This run uses the IHP SG13G2 PDK with a modified .lib file. The gates' delay, capacitance and power values were changed, so the results differ from those of the original IHP SG13G2. The other PDK files (.lef, .gds, wire RC) are unchanged.

File: config.mk
export PLATFORM = ihp-sg13g2
export DESIGN_NAME = pipe_stage
export DESIGN_NICKNAME = d
export VERILOG_FILES = /design/src/rtl/pipe_stage.sv
export SDC_FILE = /design/constraint.sdc
export NUM_CORES = 2
export LEC_CHECK = 0
export BUFFER_PORTS_ARGS = -buffer_cell sg13g2_buf_4
export CAP_MARGIN = 40
export CORE_MARGIN = 20
export CORE_UTILIZATION = 51
export DETAILED_ROUTE_END_ITERATION = 16
export LIB_FILES = /design/modified/sg13g2_stdcell_typ_1p20V_25C.lib
export PLACE_DENSITY = 0.79
export SLEW_MARGIN = 5
export SYNTH_ARGS = -nofsm -noshare
export SYNTH_HDL_FRONTEND = slang
export SYNTH_SLANG_ARGS = --single-unit
File: constraint.sdc
create_clock -name clk -period 2.5 [get_ports clk]
set_clock_uncertainty 0.05 [all_clocks]
set_input_delay 0.25 -clock clk [delete_from_list [all_inputs] [get_ports clk]]
set_output_delay 0.25 -clock clk [all_outputs]
set_load 0.01 [all_outputs]
File: src/rtl/pipe_stage.sv
// pipe_stage: pipeline stage register with valid/ready handshake, optional two-entry skid buffer, bubble and flush
module pipe_stage #(
  parameter int CTRL_W = 64,
  parameter int DATA_W = 384,
  parameter int SKID   = 1
) (
  input  logic              clk,
  input  logic              rst,
  input  logic              in_valid,
  output logic              in_ready,
  input  logic [CTRL_W-1:0] in_ctrl,
  input  logic [DATA_W-1:0] in_data,
  input  logic              clr,
  input  logic              flush,
  output logic              out_valid,
  input  logic              out_ready,
  output logic [CTRL_W-1:0] out_ctrl,
  output logic [DATA_W-1:0] out_data,
  output logic [1:0]        occupancy
);
  typedef enum logic [1:0] {EMPTY = 2'd0, BUSY = 2'd1, FULL = 2'd2} state_t;
  state_t            state_q, state_d;
  logic [CTRL_W-1:0] main_ctrl_q, main_ctrl_d, skid_ctrl_q, skid_ctrl_d, in_ctrl_m;
  logic [DATA_W-1:0] main_data_q, main_data_d, skid_data_q, skid_data_d;
  logic              acc, con;
  assign out_valid = state_q != EMPTY;
  assign in_ready  = !rst && ((SKID != 0) ? (state_q != FULL) : (!out_valid || out_ready));
  assign acc       = in_valid && in_ready;
  assign con       = out_valid && out_ready;
  assign in_ctrl_m = clr ? '0 : in_ctrl;
  assign out_ctrl  = main_ctrl_q;
  assign out_data  = main_data_q;
  assign occupancy = state_q;
  always_comb begin
    state_d     = state_q;
    main_ctrl_d = main_ctrl_q;
    main_data_d = main_data_q;
    skid_ctrl_d = skid_ctrl_q;
    skid_data_d = skid_data_q;
    if (flush) begin
      state_d     = EMPTY;
      main_ctrl_d = '0;
      skid_ctrl_d = '0;
    end else if (state_q == EMPTY) begin
      if (acc) begin
        state_d     = BUSY;
        main_ctrl_d = in_ctrl_m;
        main_data_d = in_data;
      end
    end else if (state_q == BUSY) begin
      if (acc && con) begin
        main_ctrl_d = in_ctrl_m;
        main_data_d = in_data;
      end else if (acc && SKID != 0) begin
        state_d     = FULL;
        skid_ctrl_d = in_ctrl_m;
        skid_data_d = in_data;
      end else if (con) begin
        state_d = EMPTY;
      end
    end else if (con) begin
      state_d     = BUSY;
      main_ctrl_d = skid_ctrl_q;
      main_data_d = skid_data_q;
    end
  end
  always_ff @(posedge clk) begin
    if (rst) begin
      state_q     <= EMPTY;
      main_ctrl_q <= '0;
      main_data_q <= '0;
      skid_ctrl_q <= '0;
      skid_data_q <= '0;
    end else begin
      state_q     <= state_d;
      main_ctrl_q <= main_ctrl_d;
      main_data_q <= main_data_d;
      skid_ctrl_q <= skid_ctrl_d;
      skid_data_q <= skid_data_d;
    end
  end
endmodule

File: ihp-sg13g2_excerpts/config.mk
# From ihp-sg13g2/config.mk (excerpt)
# A value set with ?= is a default, which the design's own settings replace.
export DONT_USE_CELLS += \
sg13g2_lgcp_1 \
sg13g2_sighold \
sg13g2_slgcp_1 \
sg13g2_dfrbp_2
export CORE_MARGIN ?= 17.5
export PLACE_DENSITY ?= 0.65
export MIN_ROUTING_LAYER    ?= Metal2
export MAX_ROUTING_LAYER    ?= Metal5
File: ihp-sg13g2_excerpts/tech.lef
# From ihp-sg13g2/lef/sg13g2_tech.lef (excerpt)
LAYER Metal1
  TYPE ROUTING ;
  DIRECTION HORIZONTAL ;
  PITCH 0.42 ;
  WIDTH 0.16 ;
END Metal1
LAYER Metal2
  TYPE ROUTING ;
  DIRECTION VERTICAL ;
  PITCH 0.48 ;
  WIDTH 0.20 ;
END Metal2
LAYER Metal3
  TYPE ROUTING ;
  DIRECTION HORIZONTAL ;
  PITCH 0.42 ;
  WIDTH 0.20 ;
END Metal3
LAYER Metal4
  TYPE ROUTING ;
  DIRECTION VERTICAL ;
  PITCH 0.48 ;
  WIDTH 0.20 ;
END Metal4
LAYER Metal5
  TYPE ROUTING ;
  DIRECTION HORIZONTAL ;
  PITCH 0.42 ;
  WIDTH 0.20 ;
END Metal5
# From ihp-sg13g2/lef/sg13g2_stdcell.lef (excerpt)
SITE CoreSite
  CLASS CORE ;
  SIZE 0.48 BY 3.78 ;
END CoreSite
File: ihp-sg13g2_excerpts/setRC.tcl
# From ihp-sg13g2/setRC.tcl (excerpt)
# kohm/um and pF/um, for estimates until the routed wires are extracted.
set_layer_rc -layer Metal2 -resistance 2.53519E-03 -capacitance 1.69121E-04
set_layer_rc -layer Metal3 -resistance 1.54329E-03 -capacitance 1.82832E-04
set_layer_rc -layer Metal4 -resistance 6.31424E-04 -capacitance 1.66454E-04
set_layer_rc -layer Metal5 -resistance 6.84051E-04 -capacitance 8.57431E-05
set_wire_rc -signal -resistance 2.07259E-03 -capacitance 1.73072E-04
set_wire_rc -clock -resistance 2.48603E-03 -capacitance 1.44812E-04
File: ihp-sg13g2_excerpts/modified/cells.lib
/* modified .lib: these are not the original PDK's values */
/* An excerpt, not the whole library; the values are the modified ones that the flow read. It holds,
   for a selection of cell families, the type with the most instances after synthesis. It also
   covers part of the worst setup path after layout. Delay tables are given for some arcs of that
   path, cut to the rows and columns near its slews and loads. Of an arc's conditions, only those
   that set its delay on the path are kept. The other tables are samples, cut to their first index
   points. Everything else is left out. */
/* /design/modified/sg13g2_stdcell_typ_1p20V_25C.lib (modified) */
library (sg13g2_stdcell_typ_1p20V_25C) {
  delay_model : table_lookup;
  capacitive_load_unit (1,pf);
  leakage_power_unit : "1pW";
  time_unit : "1ns";
  voltage_unit : "1V";
  nom_voltage : 1.2;
  power_lut_template (POWER_7x7ds1) {
    variable_1 : input_transition_time;
    variable_2 : total_output_net_capacitance;
  }
  lu_table_template (TIMING_DELAY_7x7ds1) {
    variable_1 : input_net_transition;
    variable_2 : total_output_net_capacitance;
  }
  power_lut_template (passive_POWER_7x1ds1) {
    variable_1 : input_transition_time;
  }
  cell (sg13g2_a21oi_1) {
    area : 9.072;
    cell_leakage_power : 125.925;
    pin (Y) {
      direction : "output";
      function : "!((A1*A2)+B1)";
      max_capacitance : 0.3;
      internal_power () {
        related_pin : "B1";
        rise_power (POWER_7x7ds1) {
          index_1 ("0.0186, 0.0966, 0.174");
          index_2 ("0.001, 0.0234, 0.039");
          values ( \
            "0.00227092, 0.00272402, 0.00268222", \
            "0.00221073, 0.00247201, 0.00252065", \
            "0.00236667, 0.00239449, 0.00245475" \
          );
        }
      }
    }
    pin (A1) {
      direction : "input";
      capacitance : 0.00412907;
    }
    pin (A2) {
      direction : "input";
      capacitance : 0.0041778;
    }
    pin (B1) {
      direction : "input";
      capacitance : 0.00394326;
    }
  }
  cell (sg13g2_a21oi_2) {
    area : 14.5152;
    pin (Y) {
      direction : "output";
      function : "!((A1*A2)+B1)";
      max_capacitance : 0.6;
      timing () {
        related_pin : "A2";
        timing_sense : negative_unate;
        timing_type : combinational;
        cell_fall (TIMING_DELAY_7x7ds1) {
          index_1 ("0.174, 0.3294");
          index_2 ("0.001, 0.0468");
          values ( \
            "0.155946, 0.373644", \
            "0.200322, 0.469566" \
          );
        }
      }
    }
    pin (A1) {
      direction : "input";
      capacitance : 0.00796386;
    }
    pin (A2) {
      direction : "input";
      capacitance : 0.00832998;
    }
    pin (B1) {
      direction : "input";
      capacitance : 0.00772695;
    }
  }
  cell (sg13g2_buf_1) {
    area : 7.2576;
    cell_leakage_power : 126.865;
    pin (X) {
      direction : "output";
      function : "A";
      max_capacitance : 0.3;
    }
    pin (A) {
      direction : "input";
      capacitance : 0.00291977;
    }
  }
  cell (sg13g2_buf_2) {
    area : 9.072;
    pin (X) {
      direction : "output";
      function : "A";
      max_capacitance : 0.6;
      timing () {
        related_pin : "A";
        timing_sense : positive_unate;
        timing_type : combinational;
        cell_rise (TIMING_DELAY_7x7ds1) {
          index_1 ("0.174, 0.3294, 0.6408, 1.263");
          index_2 ("0.0468, 0.078");
          values ( \
            "0.346581, 0.426268", \
            "0.418085, 0.496474", \
            "0.523703, 0.60127", \
            "0.670601, 0.749682" \
          );
        }
      }
    }
    pin (A) {
      direction : "input";
      capacitance : 0.00337885;
    }
  }
  cell (sg13g2_dfrbpq_1) {
    area : 48.9888;
    cell_leakage_power : 382.887;
    pin (Q) {
      direction : "output";
      function : "IQ";
      max_capacitance : 0.3;
    }
    pin (CLK) {
      direction : "input";
      capacitance : 0.00407143;
      internal_power () {
        rise_power (passive_POWER_7x1ds1) {
          index_1 ("0.0186, 0.0966, 0.174");
          values ( \
            "0.0100526, 0.00970106, 0.00972508" \
          );
        }
      }
    }
    pin (D) {
      direction : "input";
      capacitance : 0.00208684;
    }
    pin (RESET_B) {
      direction : "input";
      capacitance : 0.00747739;
    }
    ff (IQ,IQN) {
      clear : "RESET_B'";
      clocked_on : "CLK";
      next_state : "D";
    }
  }
  cell (sg13g2_dfrbpq_2) {
    area : 50.8032;
    pin (Q) {
      direction : "output";
      function : "IQ";
      max_capacitance : 0.6;
      timing () {
        related_pin : "CLK";
        timing_sense : non_unate;
        timing_type : rising_edge;
        cell_rise (TIMING_DELAY_7x7ds1) {
          index_1 ("0.0186, 0.0966");
          index_2 ("0.001, 0.0468");
          values ( \
            "0.314861, 0.449781", \
            "0.385453, 0.520356" \
          );
        }
      }
    }
    pin (CLK) {
      direction : "input";
      capacitance : 0.00408522;
    }
    pin (D) {
      direction : "input";
      capacitance : 0.00209222;
    }
    pin (RESET_B) {
      direction : "input";
      capacitance : 0.00754216;
    }
    ff (IQ,IQN) {
      clear : "RESET_B'";
      clocked_on : "CLK";
      next_state : "D";
    }
  }
  cell (sg13g2_inv_1) {
    area : 5.4432;
    cell_leakage_power : 78.754;
    pin (Y) {
      direction : "output";
      function : "!(A)";
      max_capacitance : 0.3;
      timing () {
        related_pin : "A";
        timing_sense : negative_unate;
        timing_type : combinational;
        cell_rise (TIMING_DELAY_7x7ds1) {
          index_1 ("0.0186, 0.0966");
          index_2 ("0.001, 0.0234");
          values ( \
            "0.0285849, 0.118007", \
            "0.0553684, 0.177057" \
          );
        }
      }
    }
    pin (A) {
      direction : "input";
      capacitance : 0.00344094;
    }
  }
  cell (sg13g2_nand2_1) {
    area : 7.2576;
    cell_leakage_power : 101.557;
    pin (Y) {
      direction : "output";
      function : "!(A*B)";
      max_capacitance : 0.3;
      internal_power () {
        related_pin : "B";
        rise_power (POWER_7x7ds1) {
          index_1 ("0.0186, 0.0966");
          index_2 ("0.001, 0.0234, 0.039");
          values ( \
            "0.00291559, 0.00313611, 0.00309922", \
            "0.00268757, 0.00293264, 0.00294041" \
          );
        }
      }
    }
    pin (A) {
      direction : "input";
      capacitance : 0.00412688;
    }
    pin (B) {
      direction : "input";
      capacitance : 0.00425871;
    }
  }
  cell (sg13g2_nand2b_1) {
    area : 9.072;
    pin (Y) {
      direction : "output";
      function : "!(!A_N*B)";
      max_capacitance : 0.3;
      timing () {
        related_pin : "B";
        timing_sense : negative_unate;
        timing_type : combinational;
        cell_fall (TIMING_DELAY_7x7ds1) {
          index_1 ("0.174, 0.3294, 0.6408");
          index_2 ("0.001, 0.0234");
          values ( \
            "0.136521, 0.359884", \
            "0.170154, 0.452084", \
            "0.215164, 0.595957" \
          );
        }
      }
    }
    pin (A_N) {
      direction : "input";
      capacitance : 0.00320632;
    }
    pin (B) {
      direction : "input";
      capacitance : 0.00432628;
    }
  }
  cell (sg13g2_nor2b_1) {
    area : 9.072;
    cell_leakage_power : 151.099;
    pin (Y) {
      direction : "output";
      function : "!(A+!B_N)";
      max_capacitance : 0.3;
      timing () {
        related_pin : "B_N";
        timing_sense : positive_unate;
        timing_type : combinational;
        cell_fall (TIMING_DELAY_7x7ds1) {
          index_1 ("0.0966, 0.174, 0.3294");
          index_2 ("0.001, 0.0234, 0.039");
          values ( \
            "0.0941703, 0.150445, 0.18622", \
            "0.115315, 0.17259, 0.208433", \
            "0.144632, 0.204585, 0.240465" \
          );
        }
      }
    }
    pin (A) {
      direction : "input";
      capacitance : 0.00391746;
    }
    pin (B_N) {
      direction : "input";
      capacitance : 0.00303635;
    }
  }
  cell (sg13g2_o21ai_1) {
    area : 9.072;
    cell_leakage_power : 115.242;
    pin (Y) {
      direction : "output";
      function : "!((A1+A2)*B1)";
      max_capacitance : 0.3;
      timing () {
        related_pin : "B1";
        timing_sense : negative_unate;
        timing_type : combinational;
        when : "(!A1 * A2)";
        cell_rise (TIMING_DELAY_7x7ds1) {
          index_1 ("0.0966, 0.174, 0.3294");
          index_2 ("0.001, 0.0234");
          values ( \
            "0.0549912, 0.161982", \
            "0.0687635, 0.201795", \
            "0.0882828, 0.265734" \
          );
        }
      }
    }
    pin (A1) {
      direction : "input";
      capacitance : 0.00411329;
    }
    pin (A2) {
      direction : "input";
      capacitance : 0.00407553;
    }
    pin (B1) {
      direction : "input";
      capacitance : 0.00391575;
    }
  }
  cell (sg13g2_or2_1) {
    area : 9.072;
    cell_leakage_power : 83.8734;
    pin (X) {
      direction : "output";
      function : "(A+B)";
      max_capacitance : 0.3;
      timing () {
        related_pin : "A";
        timing_sense : positive_unate;
        timing_type : combinational;
        cell_rise (TIMING_DELAY_7x7ds1) {
          index_1 ("0.0186, 0.0966, 0.174");
          index_2 ("0.001, 0.0234");
          values ( \
            "0.072713, 0.15782", \
            "0.120654, 0.206436", \
            "0.151571, 0.238475" \
          );
        }
      }
    }
    pin (A) {
      direction : "input";
      capacitance : 0.00244406;
    }
    pin (B) {
      direction : "input";
      capacitance : 0.00227415;
    }
  }
  cell (sg13g2_tiehi) {
    area : 7.2576;
    cell_leakage_power : 60.3887;
    pin (L_HI) {
      direction : "output";
      function : "1";
    }
  }
}
The following results are with the modified .lib, not the original.
== Yosys cells after proc, flatten, opt, wreduce, memory -nomap -nowiden ==
Cells that the tools add are included.
Widths: inputs -> output; s select.

* Multiplexer cells: 18
* Bitwise operators: 3
* Reduce and logical (&&, ||, !) cells: 14
* Equal/unequal tests: 6

{| class="wikitable"
|+ Operators by type and width
! kind !! count
|-
| $mux 384 || 5
|-
| $mux 64 || 6
|-
| $mux 2 || 7
|-
| $reduce_and 4->1 || 3
|-
| $reduce_and 5->1 || 1
|-
| $logic_and 1x1->1 || 4
|-
| $ne 2x2->1 const B || 2
|-
| $ne 4x3->1 const B || 1
|-
| $ne 3x2->1 const B || 1
|-
| $ne 3x3->1 const B || 1
|-
| $not 1->1 || 3
|-
| $reduce_and 3->1 || 1
|-
| $reduce_bool 3->1 || 1
|-
| $eq 2x1->1 const B || 1
|-
| $logic_not 2->1 || 1
|-
| $reduce_bool 2->1 || 1
|-
| $reduce_or 2->1 || 1
|-
| $logic_not 1->1 || 1
|}

* Word-level logic and storage cells: 46
* Output and inout port bits: 452
* Flip-flop bits (word level): 898
* Input port bits: 454

== Logic depth before layout (Yosys ltp) ==
* Word-level depth: 7
* Gate-level depth with buffers: 10
* Gate-level depth less buffers: 4

== Least setup slack after synthesis ==
OpenSTA, ideal clock, no wires.

* Path type: register -> register
* From: register state_q[1] (netlist: occupancy[1])
* To: register main_data_q[287] (netlist: out_data[287])
* Path slack: -0.251 ns
* Required time: 2.224 ns
* Buffers on the path: 6
* Data arrival time: 2.475 ns
* Stages on the path, launching flop included: 11
* Period minus slack after synthesis: 2.751 ns
* Setup time: 0.226 ns
* Cell sequence: dfrbpq_1 -> buf_8 -> or2_1 -> buf_4 -> a221oi_1 -> buf_2 -> buf_16 -> buf_16 -> buf_16 -> a21oi_2 -> nor2b_1

{| class="wikitable"
|+ RTL lines
! item !! line !! RTL
|-
| from (decl) || 22 || <nowiki>state_t state_q, state_d;</nowiki>
|-
| from (signal assigned) || 75 || <nowiki>state_q <= state_d;</nowiki>
|-
| $reduce_bool 2->1 (*) || 26 || <nowiki>assign out_valid = state_q != EMPTY;</nowiki>
|-
| named net out_valid || 15 || <nowiki>output logic out_valid,</nowiki>
|-
| $logic_and 1x1->1 (*) || 29 || <nowiki>assign con = out_valid && out_ready;</nowiki>
|-
| $logic_and 1x1->1 || 51 || <nowiki>if (acc && con) begin</nowiki>
|-
| $ne 3x2->1 (no line) || n/a ||
|-
| $reduce_and 4->1 (no line) (*) || n/a ||
|-
| to (signal assigned) || 77 || <nowiki>main_data_q <= main_data_d;</nowiki>
|-
| to (decl) || 24 || <nowiki>logic [DATA_W-1:0] main_data_q, main_data_d, skid_data_q, skid_data_d;</nowiki>
|}

The timed path passes the listed nets; every way through them passes the cells marked *.
A chain may end at the register's enable or synchronous reset.

== Worst setup path after layout ==
* From: register state_q[1] (netlist: occupancy[1])
* To: register main_data_q[149] (netlist: out_data[149])

* Word-level cells in the longest chain between the ends: 6

{| class="wikitable"
|+ Ends and longest elaborated chain
! item !! line !! RTL
|-
| $ne 2x2->1 || 27 || <nowiki>assign in_ready = !rst && ((SKID != 0) ? (state_q != FULL) : (!out_valid || out_ready));</nowiki>
|-
| $logic_and 1x1->1 || 27 ||
|-
| $logic_and 1x1->1 || 28 || <nowiki>assign acc = in_valid && in_ready;</nowiki>
|-
| $logic_and 1x1->1 || 51 ||
|-
| $ne 3x2->1 (no line) || n/a ||
|-
| $reduce_and 4->1 (no line) || n/a ||
|}

Several ways; a longest one is shown, not always the timed one.

== The excerpt's cells in the synthesized netlist ==
{| class="wikitable"
|+ Instances and area
! library cell !! count !! area (µm²)
|-
| nand2_1 || 961 || 6974.6
|-
| dfrbpq_1 || 898 || 43991.9
|-
| a21oi_1 || 839 || 7611.4
|-
| nand2b_1 || 540 || 4898.9
|-
| o21ai_1 || 450 || 4082.4
|-
| nor2b_1 || 384 || 3483.6
|-
| buf_1 || 164 || 1190.2
|-
| buf_2 || 105 || 952.6
|-
| a21oi_2 || 59 || 856.4
|-
| or2_1 || 40 || 362.9
|-
| inv_1 || 3 || 16.3
|-
| tiehi || 1 || 7.3
|-
| other types (10) || 538 || 6301.4
|-
| all cells || 4982 || 80729.9
|}

== Slew, load and delay along the final worst setup path ==
Loads are pin plus wire capacitance. Wire resistance can move a delay away from a plain table lookup.

* Path type: register -> register
* Launch clock arrival: 0.8869 ns

{| class="wikitable"
|+ Arc by arc
! library cell !! pins !! edge in and out !! input wire delay (ns) !! input slew (ns) !! fanout !! load capacitance (pF) !! arc delay (ns)
|-
| dfrbpq_2 || CLK -> Q || rise -> rise || 0.0000 || 0.0523 || 4 || 0.0193 || 0.3991
|-
| buf_1 || A -> X || rise -> rise || 0.0002 || 0.0969 || 1 || 0.0116 || 0.2085
|-
| buf_8 || A -> X || rise -> rise || 0.0001 || 0.1042 || 3 || 0.0292 || 0.1952
|-
| buf_8 || A -> X || rise -> rise || 0.0004 || 0.0565 || 7 || 0.0652 || 0.1802
|-
| buf_8 || A -> X || rise -> rise || 0.0023 || 0.0824 || 8 || 0.0669 || 0.2045
|-
| buf_1 || A -> X || rise -> rise || 0.0024 || 0.0854 || 5 || 0.0491 || 0.3927
|-
| buf_2 || A -> X || rise -> rise || 0.0005 || 0.3723 || 8 || 0.0494 || 0.4386
|-
| nand2b_1 || B -> Y || rise -> fall || 0.0006 || 0.2016 || 1 || 0.0142 || 0.2796
|-
| o21ai_1 || B1 -> Y || fall -> rise || 0.0003 || 0.2053 || 1 || 0.0188 || 0.1854
|-
| a21oi_2 || A2 -> Y || rise -> fall || 0.0005 || 0.2410 || 1 || 0.0109 || 0.2268
|-
| nor2b_1 || B_N -> Y || fall -> fall || 0.0002 || 0.2337 || 1 || 0.0080 || 0.1447
|}

* Data arrival time: 3.7501 ns
* Required time: 3.1477 ns
* Path slack: -0.6024 ns

The following results are with the modified .lib, not the original.
==> results.json <==
{
  "synth_compound_area_frac": 0.156,
  "postPlaceCellArea_sq_mm": 0.103,
  "syn-mean-instance-area_sq_um": 16.2,
  "critPathRequiredTime_ps": 3150,
  "ys_ff_latch": 898,
  "synthXorXnorAreaFrac": 0,
  "drive_above_1_share": 0.285,
  "globalRoute.busiestLayer": "Metal2",
  "seq_area_sq_mm": 0.0440,
  "drc_errors": 0,
  "violations": "max-fanout violations, negative setup slack",
  "r2r_end": "out_data[149]",
  "use_metal4": 0.0293,
  "design.die.area_sq_mm": 0.192,
  "criticalPathCategory": "reg -> reg",
  "fill_cells": 4363,
  "synth_comb_area_leader": "simple AND/OR/NAND/NOR gates",
  "r2r-start": "occupancy[1]",
  "postLayoutCellArea_sq_mm": 0.130,
  "fin_util": 0.830,
  "grt_max_degree": 17,
  "synth_area_sq_mm": 0.0807,
  "place.gp.congestion": 0.621,
  "synth_area_leaders": "dfrbpq_1, a21oi_1, nand2_1, nand2b_1, o21ai_1",
  "wl_per_cell_microns": 40.4,
  "numCtsBuffers": 162,
  "root_buffer": "buf_16",
  "synth_simple_gate_area_frac": 0.230,
  "cp_num_buf_inv": 6,
  "reg2reg_slack_ps": -600,
  "die_h_microns": 438,
  "drv_fanout": 1,
  "p_per_area_mw_per_mm2": 294,
  "pre_cts_ws_ps": -1600,
  "hp-class": "in -> reg",
  "multi_input_area_sq_mm": 0.0339,
  "area_growth_pct": 60.7,
  "cts_sinks": 898,
  "cpMostUsedCell": "buf_8",
  "rows": 104,
  "setup_violations": 881,
  "io-pin-count": 906,
  "synth_top_area_frac": 0.545,
  "cp.arrival_ps": 3750,
  "tap_cells": 0,
  "status": "finished, violations left",
  "vias_per_cell": 6.73,
  "fin_crit_ps": 3100,
  "grt_antenna_before_repair": 0,
  "htree_levels": 5,
  "max-vdd-ir-drop_mv": 9.70,
  "n_antenna_cell": 0,
  "final_antenna_net_count": 0,
  "finalCritPeriodShare": 1.24,
  "hold_depth": 4,
  "worst_pin_slew_ps": 637,
  "hpwlAfterDp_mm": 168,
  "drt-pass1-iter-count": 5,
  "synth_area_leader_cell": "dfrbpq_1",
  "slowest_delay_ps": 440,
  "hp-start": "flush",
  "use_metal3": 0.237,
  "tns_ps": -247250,
  "post_synth_inst_count": 4982,
  "ys_types": 22,
  "path_max_fanout": 8,
  "drv_slew": 0,
  "endpoint_kind": "register",
  "ys_warn_count": 1,
  "muxShareOfSynthArea": 0,
  "grt_pass1_wl_mm": 377,
  "reg2reg_depth": 10,
  "critPathLaunchType": "register",
  "overflow": 0,
  "port-buffer-count": 905,
  "leakagePower_uw": 3.50,
  "ys_seq_area_frac": 0.545,
  "holdPathEnd": "skid_ctrl_q[47]",
  "clk_latency_ps": 910,
  "fp.coreArea_sq_mm": 0.156,
  "finalNetCount": 8289,
  "grt.total_usage": 0.171,
  "rsz0062_at_grt": "true",
  "slew_headroom": 0.746,
  "wirelength_mm": 317,
  "cpMaxStageDelayCell": "buf_2",
  "fmax_mhz": 322,
  "die_w_microns": 438,
  "finalHoldViolCount": 0,
  "cp_cell_sequence": "buf_1 -> buf_8 -> buf_8 -> buf_8 -> buf_1 -> buf_2 -> nand2b_1 -> o21ai_1 -> a21oi_2 -> nor2b_1",
  "power_uw": 38100,
  "drtIter0Drc": 6301,
  "clk_transition_reported_paths_ps": 60,
  "grt_pass1_vias": 46000,
  "use_metal2": 0.439,
  "initial_core_util": 0.517,
  "cts_tree": "built",
  "worstSetupPathDepth": 10,
  "cts_buffer_depth": 4,
  "vias": 52800,
  "cp_top_family": "buffers and inverters",
  "setup_slack_ps": -602,
  "maxCapViolations": 0
}
-- tightest hold or removal path, delay by kind of cell --
kind | cells | cell delay [ps]
AO/OA/AOI/OAI | 1 | 120
buffers and inverters | 2 | 450
AND/OR/NAND/NOR | 1 | 180
-- flip-flops by register name, summed over array words and instances (netlist names) --
signal       flops
skid_ctrl_q     64
out_ctrl        64
out_data       384
skid_data_q    384
occupancy        2
-- timing repair --
action	in CTS	in global routing
gates cloned	0	0
pin swaps	97	92
hold buffers	452	0
resized for setup	705	609
endpoints found under the hold margin	896	0
setup buffers	40	66
setup endpoints to repair	866	897
-- synthesized netlist by cell type, drive strengths merged --
master and instances:
or4 2, nand2 962, inv 3, nor4 2
o21ai 450, a21oi 898, a22oi 1, tiehi 1
nand2b 540, dfrbpq 898, nor2 384, or2 40
buf 414, a221oi 2, nor3 1, nor2b 384
-- through the flow --
| step | hold WS (ps) | instances |
|---|---|---|
| 5_1_grt | 90.1 | 7849 |
| 6_report | 150 | 7849 |
| 4_1_cts | 5.11 | 7789 |
| 3_3_place_gp | 460 | 7116 |
| 2_1_floorplan | 442 | 5879 |
| 3_5_place_dp | 464 | 7125 |
-- layout by cell type (no fill, tap or decap), drive strengths merged --
| cell | n |
|---|---|
| buf | 1931 |
| nand2 | 962 |
| tiehi | 898 |
| dfrbpq | 898 |
| a21oi | 898 |
| nand2b | 540 |
| dlygate4sd3 | 452 |
| o21ai | 450 |
| nor2b | 384 |
| nor2 | 384 |
| or2 | 40 |
| inv | 4 |
| a221oi | 2 |
| nor4 | 2 |
| or4 | 2 |
| nor3 | 1 |
| a22oi | 1 |
-- power breakdown --
group	switching [uW]	internal, uW
Clock	6530	9260
Combinational	2120	2000
Sequential	260	18000
-- per-layer routing --
metal / routed length [microns] / share of wire
Metal2: 152000 / 0.48
Metal4: 48400 / 0.15
Metal3: 116000 / 0.36
Metal5: 1660 / 0.0052
-- cells by family after synthesis --
kind of cell    Yosys count
flops                   898
simple gates           2315
compound gates         1351
buf+inv                 417
other cells               1
-- worst max path at each step --
stage                    end  slack (ps)          from
4_1_cts             in_ready        -470  occupancy[1]
2_1_floorplan  out_data[278]        -180  occupancy[1]
3_3_place_gp   out_data[262]        -640           rst
3_5_place_dp   out_data[252]       -1600           rst
5_1_grt        out_data[247]        -730  occupancy[0]
6_report       out_data[149]        -600  occupancy[1]
-- final cells by class --
cell class | count | share of cell area
Timing Repair Buffer | 2206 | 0.287
Multi-Input combinational cell | 3666 | 0.261
Clock inverter | 1 | 0.000140
Inverter | 3 | 0.000126
Tie cell | 898 | 0.0503
Clock buffer | 177 | 0.0619
Sequential cell | 898 | 0.339
Note: power is estimated with default switching activity, not from simulation.
